`src/rtl/shift_add_multiplier_pkg.sv`:
```
// rtl/shift_add_multiplier_pkg.sv - state encoding and default operand width
package shift_add_multiplier_pkg;

   localparam int DEFAULT_WIDTH = 8;

   typedef enum logic [1:0] {
      ST_IDLE = 2'd0,
      ST_RUN  = 2'd1,
      ST_DONE = 2'd2
   } state_t;

endpackage

```
`src/rtl/fulladder_n.sv`:
```
// rtl/fulladder_n.sv - full-adder cell whose 'a' input is gated by mgate
module fulladder_n (
   input  logic a,
   input  logic b,
   input  logic mgate,
   input  logic cin,
   output logic s,
   output logic cout
);

   logic ag;

   assign ag   = a & mgate;
   assign s    = ag ^ b ^ cin;
   assign cout = (ag & b) | (cin & (ag ^ b));

endmodule

```
`src/rtl/mult_add_row.sv`:
```
// rtl/mult_add_row.sv - one ripple row of gated full adders: sum = b + (a & mgate)
module mult_add_row
   import shift_add_multiplier_pkg::*;
#(
   parameter int WIDTH = DEFAULT_WIDTH
) (
   input  logic [WIDTH-1:0] a,
   input  logic [WIDTH-1:0] b,
   input  logic             mgate,
   output logic [WIDTH-1:0] sum,
   output logic             cout
);

   logic [WIDTH:0] carry;

   assign carry[0] = 1'b0;

   for (genvar i = 0; i < WIDTH; i++) begin : g_cell
      fulladder_n u_fa (
         .a     (a[i]),
         .b     (b[i]),
         .mgate (mgate),
         .cin   (carry[i]),
         .s     (sum[i]),
         .cout  (carry[i+1])
      );
   end

   assign cout = carry[WIDTH];

endmodule

```
`src/rtl/shift_add_multiplier.sv`:
```
// rtl/shift_add_multiplier.sv - sequential unsigned shift-add multiplier, one bit per clock
module shift_add_multiplier
   import shift_add_multiplier_pkg::*;
#(
   parameter int WIDTH = DEFAULT_WIDTH
) (
   input  logic               clk,
   input  logic               rst_n,
   input  logic               start,
   input  logic [WIDTH-1:0]   multiplicand,
   input  logic [WIDTH-1:0]   multiplier,
   output logic               busy,
   output logic               done,
   output logic [2*WIDTH-1:0] product
);

   localparam int CW = $clog2(WIDTH);

   state_t             state, state_nxt;
   logic [CW-1:0]      count;
   logic [2*WIDTH-1:0] acc, acc_step;
   logic [WIDTH-1:0]   mcand, row_sum;
   logic               row_cout;
   logic               last_step;

   mult_add_row #(.WIDTH(WIDTH)) u_row (
      .a     (mcand),
      .b     (acc[2*WIDTH-1:WIDTH]),
      .mgate (acc[0]),
      .sum   (row_sum),
      .cout  (row_cout)
   );

   // Row carry becomes the new accumulator MSB; the consumed multiplier bit falls off the bottom.
   assign acc_step  = {row_cout, row_sum, acc[WIDTH-1:1]};
   assign last_step = (count == CW'(WIDTH - 1));

   always_comb begin
      state_nxt = state;
      case (state)
         ST_IDLE: if (start)     state_nxt = ST_RUN;
         ST_RUN:  if (last_step) state_nxt = ST_DONE;
         ST_DONE:                state_nxt = ST_IDLE;
         default:                state_nxt = ST_IDLE;
      endcase
   end

   always_ff @(posedge clk or negedge rst_n) begin
      if (!rst_n) begin
         state   <= ST_IDLE;
         count   <= '0;
         acc     <= '0;
         mcand   <= '0;
         product <= '0;
      end else begin
         state <= state_nxt;
         case (state)
            ST_IDLE: begin
               if (start) begin
                  mcand <= multiplicand;
                  acc   <= {{WIDTH{1'b0}}, multiplier};
                  count <= '0;
               end
            end
            ST_RUN: begin
               acc   <= acc_step;
               count <= count + 1'b1;
               // Publish the final step's result directly so product never shows a partial sum.
               if (last_step) product <= acc_step;
            end
            default: ;
         endcase
      end
   end

   assign busy = (state == ST_RUN) || (state == ST_DONE);
   assign done = (state == ST_DONE);

endmodule

```
`config.mk`:
```
export PLATFORM = asap7
export DESIGN_NAME = shift_add_multiplier
export DESIGN_NICKNAME = d
export VERILOG_FILES = /design/src/rtl/shift_add_multiplier_pkg.sv /design/src/rtl/fulladder_n.sv /design/src/rtl/mult_add_row.sv /design/src/rtl/shift_add_multiplier.sv
export SDC_FILE = /design/constraint.sdc
export NUM_CORES = 1
export LEC_CHECK = 0
export BUFFER_PORTS_ARGS = -buffer_cell BUFx2_ASAP7_75t_R
export CAP_MARGIN = 20
export CORE_ASPECT_RATIO = 1.25
export CORE_MARGIN = 3
export CORE_UTILIZATION = 47
export CORNER = BC
export DETAILED_ROUTE_END_ITERATION = 7
export GPL_ROUTABILITY_DRIVEN = 0
export PLACE_DENSITY = 0.66
export SLEW_MARGIN = 25
export SYNTH_ARGS = -nofsm -noshare
export SYNTH_HDL_FRONTEND = slang
export SYNTH_SLANG_ARGS = --single-unit
```
`constraint.sdc`:
```
# times in ps, capacitances in fF
create_clock -name clk -period 690 [get_ports clk]
set_input_delay 138 -clock clk [delete_from_list [all_inputs] [get_ports clk]]
set_output_delay 138 -clock clk [all_outputs]
set_load 0.5 [all_outputs]
```
=== After elaboration in Yosys (flattened, before gate mapping) ===
Cells that the tools add are included.

* Register bits after elaboration: 45
* Input port bits: 19
* Logic and storage cells: 70
* Output and inout bits: 18

* Multiplexer cells: 7
* Add/sub/neg operators: 1
* Equality and inequality tests: 5
* Bitwise logic cells: 45
* Reduce and logical (&&, ||, !) cells: 7

{| class="wikitable"
|+ Operators by type and width
! cell !! count
|-
| case mux 16 bit (2 select lines) || 1
|-
| AND 1 bit || 23
|-
| 2-to-1 mux 16 bit || 1
|-
| XOR 1 bit || 15
|-
| AND reduction 2 bit || 4
|-
| bitwise OR 1 bit || 7
|-
| case mux 3 bit (2 select lines) || 1
|-
| 2-to-1 mux 2 bit || 2
|-
| inequality test 2 bit (second input constant) || 2
|-
| case mux 2 bit (2 select lines) || 1
|-
| adder 3 x 1 -> 3 bit (second input constant) || 1
|-
| equality test 3 bit (second input constant) || 1
|-
| 2-to-1 mux 3 bit || 1
|-
| equality test 2 x 1 -> 1 bit (second input constant) || 1
|-
| equality test 2 bit (second input constant) || 1
|-
| logical NOT 2 bit || 1
|-
| nonzero test 2 bit || 1
|-
| logical OR 1 bit || 1
|}

=== Depth between registers and ports, before layout ===
Gate-level depths: netlist of the first run.

* Depth in word-level cells: 17
* Gate-level depth with buffers: 17

=== Cells and area by module ===
A second synthesis of the first run with hierarchy kept.

* Cell total of the unflattened synthesis: 233
* Area total of the unflattened synthesis: 33.913 um^2

{| class="wikitable"
|+ By module, submodules not included
! module !! seq. area each (um^2) !! area an instance (um^2) !! cells an instance !! instances
|-
| shift_add_multiplier || 17.059 || 30.370 || 200 || 1
|-
| fulladder_n || 0.000 || 0.437 || 4 || 8
|-
| mult_add_row || 0.000 || 0.044 || 1 || 1
|}

=== Worst setup path before layout of the first run ===
OpenSTA, ideal clock, no wires.

* Kind: register to register
* From: register acc[0]
* To: register product[14]
* Arrival time: 339.7 ps
* Library setup time: 5.2 ps
* Path buffers: 1
* Cell stages (with the launch flop): 18
* Period minus slack after synthesis: 344.9 ps
* Path slack: 345.1 ps
* Cells stage by stage: DFFASRHQNx1 BUFx2 OR3x1 INVx1 FAx1 INVx1 FAx1 INVx1 FAx1 INVx1 FAx1 INVx1 FAx1 INVx1 FAx1 FAx1 AND2x4 AO21x2

* Cells in the longest elaborated chain, start to end: 15

{| class="wikitable"
|+ Ends and longest elaborated chain
! element !! line !! RTL
|-
| from (decl) || shift_add_multiplier.sv:21 || <nowiki>logic [2*WIDTH-1:0] acc, acc_step;</nowiki>
|-
| from (signal assigned) || shift_add_multiplier.sv:61 || <nowiki>acc <= {{WIDTH{1'b0}}, multiplier};</nowiki>
|-
| from (signal assigned) || shift_add_multiplier.sv:66 || <nowiki>acc <= acc_step;</nowiki>
|-
| AND 1 bit || fulladder_n.sv:13 || <nowiki>assign ag = a & mgate;</nowiki>
|-
| AND 1 bit or XOR 1 bit (tied branches) || fulladder_n.sv:15 || <nowiki>assign cout = (ag & b) | (cin & (ag ^ b));</nowiki>
|-
| AND 1 bit || fulladder_n.sv:15 ||
|-
| bitwise OR 1 bit || fulladder_n.sv:15 ||
|-
| AND 1 bit || fulladder_n.sv:15 ||
|-
| bitwise OR 1 bit || fulladder_n.sv:15 ||
|-
| AND 1 bit || fulladder_n.sv:15 ||
|-
| bitwise OR 1 bit || fulladder_n.sv:15 ||
|-
| AND 1 bit || fulladder_n.sv:15 ||
|-
| bitwise OR 1 bit || fulladder_n.sv:15 ||
|-
| AND 1 bit || fulladder_n.sv:15 ||
|-
| bitwise OR 1 bit || fulladder_n.sv:15 ||
|-
| AND 1 bit || fulladder_n.sv:15 ||
|-
| bitwise OR 1 bit || fulladder_n.sv:15 ||
|-
| XOR 1 bit (*) || fulladder_n.sv:14 || <nowiki>assign s = ag ^ b ^ cin;</nowiki>
|-
| via u_row.g_cell[7].u_fa.s || fulladder_n.sv:7 || <nowiki>output logic s,</nowiki>
|-
| to (signal assigned) || shift_add_multiplier.sv:69 || <nowiki>if (last_step) product <= acc_step;</nowiki>
|-
| to (decl) || shift_add_multiplier.sv:14 || <nowiki>output logic [2*WIDTH-1:0] product</nowiki>
|}

Mark *: on every way through the listed nets, which the timed path passes. The rest lies on a longest branch.
A chain may end at the register's enable or synchronous reset.

=== Worst setup path in the final report of the first run ===
Same ends and word-level chain as after synthesis.

==> summary.txt, run 1 <==
Status
  • Status: complete, no violations

Timing
  • Period utilization: 54.8%
  • RSZ-0062 raised after global routing: false
  • Setup_tns: 0 ps
  • # setup viols final: 0
  • Least-Margin Pin Slew: 156 ps
  • Fmax: 2650 MHz
  • Worst clock skew: 4.31 ps
  • Final Slew Violations: 0
  • Min Hold Slack: 38.6 ps
  • Final Hold Viols: 0
  • Slew HR: 51.2%
  • Final min period: 378 ps

Detailed routing
  • Vias per cell: 5.62
  • Starting DRT DRC Count: 60
  • Final antenna-violating net count: 0
  • Routed len/inst: 1.67 um
  • Via count: 1999
  • DR DRC count: 0
  • WL final: 596 um
  • Drt pass-1 iters: 4

Hold path
  • Min-Delay Path Class: reg2reg
  • Hold depth: 1
  • Worst hold endpoint: acc[11]
  • HP Start: acc[11]

Logic synthesis
  • Yosys cell types: 27
  • Top-area cell type share of the netlist area: 52.3%
  • Area leader, netlist: DFFASRHQNx1
  • Cell area after synthesis: 32.6 sq um
  • Area contributors post-synth: DFFASRHQNx1 52%, OA21x2 5.3%, INVx1 5.1%
  • Synthesized area per cell: 0.153 sq um
  • Gate Count Post-Synth: 213
  • Count leader, synth: DFFASRHQNx1
  • Async set-reset flop share out of synthesis: 100%
  • Most frequent cells after synthesis: 45 x DFFASRHQNx1, 38 x INVx1, 17 x OA21x2, 16 x NAND2x1, 15 x NOR2x1
  • Post-synthesis sequential area ratio: 52.3%
  • Yosys reg bits: 45
  • Ys Warns: 1
  • Dominant synthesized flop cell: DFFASRHQNx1

Global route
  • Largest net degree at the start of global routing: 46
  • First-pass GRT wire length: 957 um
  • Total GRT Usage: 3.65%
  • Number of global-route vias before repair: 1882
  • Remaining Overflow, GRT: 0

Die
  • Die X: 13.4 um
  • Die area: 206 sq um
  • Core Region: 65.9 sq um
  • IO Pins: 37
  • Die span in y: 15.3 um
  • Row cnt: 33
  • Starting Density: 49.5%

Worst setup path
  • Reg2reg start: acc[0]
  • Worst Reg2Reg Path Length in Cells: 16
  • Reg2reg setup slack: 312 ps
  • Worst EP required: 730 ps
  • Crit. Startpoint: acc[0]
  • Crit-path max FO: 10
  • Setup crit start kind: flip-flop
  • Crit Path Class: reg2reg
  • RR Endpoint: product[14]
  • Setup crit end kind: flip-flop
  • Crit path DAT: 418 ps

Final layout
  • Area Overhead vs Synth: 18.2%
  • Diode count: 0
  • Share of layout cells above drive strength 1: 28.3%
  • Nets: 315
  • Filler cell count: 382

Power and ir drop
  • Leakage Power: 17.0 nW
  • PD cells: 13500 mW/mm^2
  • Max IR drop VDD: 2.07 mV
  • Pwr Total: 0.520 mW

CTS
  • Post-CTS setup buffer count: 0
  • Clk Latency, worst-skew pair: 41 ps
  • Hold buffer count at CTS: 0
  • Worst-case clock buffer depth: 2
  • CTS root buf: BUFx2
  • Reg clk slew, reported paths: 28 ps
  • CTS tree: done
  • H-tree levels: 2
  • Post-CTS Resized: 0
  • TritonCTS buffer count: 5
  • TritonCTS Sinks: 45

Flow run
  • Max Cap Viol: 0

Place
  • HPWL Detailed: 459 um
  • # port buffers: 36
==> area by class of cell <==
type | count | area, sq um | area share [%]
well taps | 66 | 1.92 | 4.99
tie cells | 45 | 1.97 | 5.11
flip-flops and latches | 45 | 17.1 | 44.3
repair buffers | 36 | 2.62 | 6.81
clock inverters | 1 | 0.0729 | 0.189
multi-input cells | 116 | 12.4 | 32.3
inverters | 40 | 1.84 | 4.77
clock buffers | 7 | 0.612 | 1.59
==> per-layer routing <==
| metal | routed length (um) | GRT usage (%) | vias up |
|---|---|---|---|
| M2 | 233 | 7.67 | 1119 |
| M4 | 55 | 1.70 | 28 |
| M7 | 0 | 0 | - |
| M1 | - | - | 768 |
| M3 | 266 | 6.81 | 84 |
| M6 | 0 | 0 | 0 |
| M5 | 42 | 1.73 | 0 |
==> metrics by stage <==
step	utilization (%)	area, sq um	setup slack, ps	instances
CTS	58.5	38.5	314	356
global placement	57.4	37.8	320	348
floorplan	-	34.5	345	257
detailed placement	57.4	37.8	315	348
global route	58.5	38.5	293	356
finish	58.5	38.5	312	356
==> flip-flops by register name, indices dropped and copies added, names as in the netlist <==
signal	flops
mcand	8
state	2
count	3
acc	16
product	16
==> cell families (layout without fill, tap and decap cells) <==
group / Yosys count / in the layout / synth area share (%)
AND/OR/NAND/NOR: 52 / 52 / 14.7
flip-flops: 45 / 45 / 52.3
AO/OA/AOI/OAI: 57 / 57 / 19.1
adder cells (fa/ha/maj): 7 / 7 / 4.38
buffers and inverters: 51 / 84 / 9.39
other: 1 / 45 / 0.134
==> critical path, cell delays in order, from the launching register on <==
cell and delay (ps):
DFFASRHQNx1 75, OR3x1 20, INVx1 11, FAx1 17, INVx1 12, FAx1 17, INVx1 14, FAx1 20
INVx1 12, FAx1 17, INVx1 12, FAx1 18, INVx1 13, FAx1 25, FAx1 51, AND2x4 23
AO21x2 17
==> placed cells by master, fill, tap and decap left out, types with 2 or more instances in the layout <==
master | netlist | routed
DFFASRHQNx1 | 45 | 45
TIEHIx1 | 1 | 45
BUFx2 | 2 | 42
INVx1 | 38 | 38
OA21x2 | 17 | 17
NAND2x1 | 16 | 16
NOR2x1 | 15 | 15
AO21x1 | 11 | 11
OR3x1 | 9 | 9
OA211x2 | 8 | 8
AOI21x1 | 7 | 7
FAx1 | 7 | 7
OAI22x1 | 6 | 6
AND2x2 | 4 | 4
OAI21x1 | 4 | 4
OR2x2 | 2 | 2
INVx4 | 2 | 2
OR4x1 | 2 | 2
AND2x4 | 2 | 2
AO21x2 | 2 | 2
AO32x1 | 2 | 2
==> power by group <==
part / total, mW / switching [mW] / internal (mW)
logic: 0.256 / 0.127 / 0.128
clock network: 0.0503 / 0.0313 / 0.0190
registers: 0.214 / 0.0438 / 0.170
total: 0.520 / 0.202 / 0.317
==> worst max path at each step <==
stage | endpoint | cells past startpoint
6_report | product[14] | 16
3_5_place_dp | product[14] | 16
3_3_place_gp | product[14] | 16
2_1_floorplan | product[14] | 17
4_1_cts | product[14] | 16
5_1_grt | product[14] | 16
Power figures use the tool's default switching activity.
==> run 2: changes to the inputs <==
==> constraint.sdc (replaced) <==
# times in ps, capacitances in fF
create_clock -name clk -period 350 [get_ports clk]
set_input_delay 70 -clock clk [delete_from_list [all_inputs] [get_ports clk]]
set_output_delay 70 -clock clk [all_outputs]
set_load 0.5 [all_outputs]
==> summary.txt, run 2 (synthesized netlist as in run 1, its figures left out) <==
Worst setup path
  • Crit path DAT: 378 ps (was 418 ps)
  • Crit Path Class: reg2reg (unchanged)
  • Setup crit start kind: flip-flop (unchanged)
  • Delay of the slowest critical-path stage: 54 ps (was 75 ps)
  • Crit-path cells: OR3x1, INVx2, FAx1, INVx1, FAx1, INVx1, FAx1, INVx1, FAx1, INVx1, FAx1, INVx1, FAx1, FAx1, AND2x4, AO21x2 (was OR3x1, INVx1, FAx1, INVx1, FAx1, INVx1, FAx1, INVx1, FAx1, INVx1, FAx1, INVx1, FAx1, FAx1, AND2x4, AO21x2)
  • Bufs and invs on worst path: 6 (unchanged)
  • Critical Path Slowest Stage Cell: DFFASRHQNx1 (unchanged)
  • CP dominant cell by count: FAx1 (unchanged)
  • Kind of cell adding the most delay to the critical path: adder cells (unchanged)
  • Setup crit end kind: flip-flop (unchanged)
  • Worst EP required: 387 ps (was 730 ps)
  • Crit-path max FO: 4 (was 10)

Final layout
  • Largest regs: acc: 16 flops, product: 16 flops, mcand: 8 flops (unchanged)
  • Final instance area: 39.0 sq um (was 38.5 sq um)
  • Most frequent cells in the layout: 45 x DFFASRHQNx1, 45 x TIEHIx1, 42 x BUFx2 (unchanged)
  • Diode count: 0 (unchanged)
  • Nets: 318 (was 315)
  • Share of layout cells above drive strength 1: 29.4% (was 28.3%)
  • Post-Layout Cell Count: 359 (was 356)
  • Multi-input gate area: 12.4 sq um (unchanged)
  • Register area: 17.1 sq um (unchanged)
  • Filler cell count: 394 (was 382)
  • Area Overhead vs Synth: 19.7% (was 18.2%)

Timing
  • Period utilization: 97.4% (was 54.8%)
  • Final Hold Viols: 0 (unchanged)
  • Fmax: 2930 MHz (was 2650 MHz)
  • Final worst-path setup slack: 9.14 ps (was 312 ps)
  • RSZ-0062 raised after global routing: true (was false)
  • Final min period: 341 ps (was 378 ps)
  • Least-Margin Pin Slew: 156 ps (about the same)
  • Final Slew Violations: 0 (unchanged)
  • Setup_tns: 0 ps (unchanged)
  • # setup viols final: 0 (unchanged)
  • Worst clock skew: 4.94 ps (was 4.31 ps)
  • Slew HR: 51.4% (was 51.2%)

Detailed routing
  • Wire length on M2: 231 um (was 233 um)
  • Via count: 2001 (was 1999)
  • Starting DRT DRC Count: 87 (was 60)
  • Top layer in use: M5 (unchanged)
  • DR DRC count: 0 (unchanged)
  • WL final: 599 um (was 596 um)
  • Final antenna-violating net count: 0 (unchanged)
  • M4 WL post-DR: 52 um (was 55 um)
  • M3 wire len: 277 um (was 266 um)
  • Vias per cell: 5.57 (was 5.62)
  • Routed len/inst: 1.67 um (about the same)
  • Drt pass-1 iters: 3 (was 4)

Global route
  • Largest net degree at the start of global routing: 46 (unchanged)
  • Remaining Overflow, GRT: 0 (unchanged)
  • Number of global-route vias before repair: 1900 (was 1882)
  • Total GRT Usage: 3.61% (was 3.65%)
  • First-pass GRT wire length: 958 um (was 957 um)

Power and ir drop
  • Clk pwr share: 11.6% (was 9.7%)
  • Reg power frac: 39.0% (was 41.1%)
  • Pwr Total: 1.06 mW (was 0.520 mW)
  • Leakage Power: 17.5 nW (was 17.0 nW)
  • Switching Power: 0.401 mW (was 0.202 mW)
  • Max IR drop VDD: 4.38 mV (was 2.07 mV)
  • Pint: 0.658 mW (was 0.317 mW)
  • Comb pwr share: 49.4% (was 49.2%)
  • Switching Fraction: 37.9% (was 39.0%)
  • PD cells: 27100 mW/mm^2 (was 13500 mW/mm^2)

CTS
  • Worst-case clock buffer depth: 2 (unchanged)
  • Reg clk slew, reported paths: 31 ps (was 28 ps)
  • CTS root buf: BUFx2 (unchanged)
  • Clk Latency, worst-skew pair: 41 ps (about the same)
  • Post-CTS setup buffer count: 0 (unchanged)
  • TritonCTS Sinks: 45 (unchanged)
  • TritonCTS buffer count: 5 (unchanged)
  • Hold buffer count at CTS: 0 (unchanged)
  • Post-CTS Resized: 0 (unchanged)
  • CTS tree: done (unchanged)
  • H-tree levels: 2 (unchanged)

Status
  • Status: complete, no violations (unchanged)

Die
  • Starting Density: 49.5% (unchanged)
  • Core Region: 65.9 sq um (unchanged)
  • Row cnt: 33 (unchanged)
  • Die span in y: 15.3 um (unchanged)
  • IO Pins: 37 (unchanged)
  • Die X: 13.4 um (unchanged)
  • Die area: 206 sq um (unchanged)

Place
  • # port buffers: 36 (unchanged)
  • Area post-placement: 38.1 sq um (was 37.8 sq um)
  • HPWL Detailed: 454 um (was 459 um)
  • Dpl ws: 7.27 ps (was 315 ps)
  • # placed instances: 351 (was 348)

Hold path
  • Min-Delay Path Class: in2reg (was reg2reg)

Flow run
  • Max Cap Viol: 0 (unchanged)
-- run 2: cell types whose count changed in the layout (fill, tap and decap cells not counted) --
cell	before	now
BUFx8	1	0
INVx1	38	37
INVx3	1	0
INVx2	0	1
BUFx3	0	3
BUFx12	0	2
-- run 2: area by class of cell --
class / count / share of cell area, %
clock buffer: 8 / 2.32
inverter: 40 / 4.74
sequential: 45 / 43.7
tap: 66 / 4.93
timing repair buffer: 39 / 7.40
multi-input combinational: 116 / 31.9
tie: 45 / 5.04
-- run 2: metrics by stage --
step / hold slack, ps / utilization [%]
floorplan: 37.7 / -
global placement: 38.6 / 57.8
detailed placement: 38.5 / 57.8
CTS: 37.7 / 59.2
global route: 35.2 / 59.2
finish: 37.7 / 59.2
-- run 2: final timing paths --
check,startpoint,to,slack (ps),cells after the start
setup reg to reg,acc[0],product[14],9,16
hold reg to reg,acc[12],acc[12],38,1
setup / recovery,acc[0],product[14],9,16
min in group asynchronous,rst_n,acc[2],50,1
hold / removal,multiplicand[5],mcand[5],38,2
max in group asynchronous,rst_n,acc[10],264,1
-- run 2: layer usage --
metal / track usage, % / vias to the layer above
M6: 0 / 0
M5: 1.63 / 0
M2: 7.82 / 1114
M1: - / 774
M3: 6.63 / 88
M4: 1.60 / 25
M7: 0 / -
-- run 2: power groups by stage --
stage / combinational [mW] / sequential [mW] / clock (mW)
2_1_floorplan: 0.468 / 0.400 / 0
3_3_place_gp: 0.524 / 0.418 / 0
3_5_place_dp: 0.527 / 0.419 / 0
4_1_cts: 0.530 / 0.413 / 0.124
5_1_grt: 0.554 / 0.420 / 0.129
6_report: 0.523 / 0.412 / 0.123
-- run 2: worst register-to-register path: cells and delay by family, from the launching register on --
| kind | cells | stage delay [ps] |
|---|---|---|
| buffers and inverters | 6 | 69 |
| adders and majority gates | 7 | 157 |
| AOI/OAI and AO/OA | 1 | 17 |
| and+or+nand+nor | 2 | 41 |
| DFF | 1 | 54 |
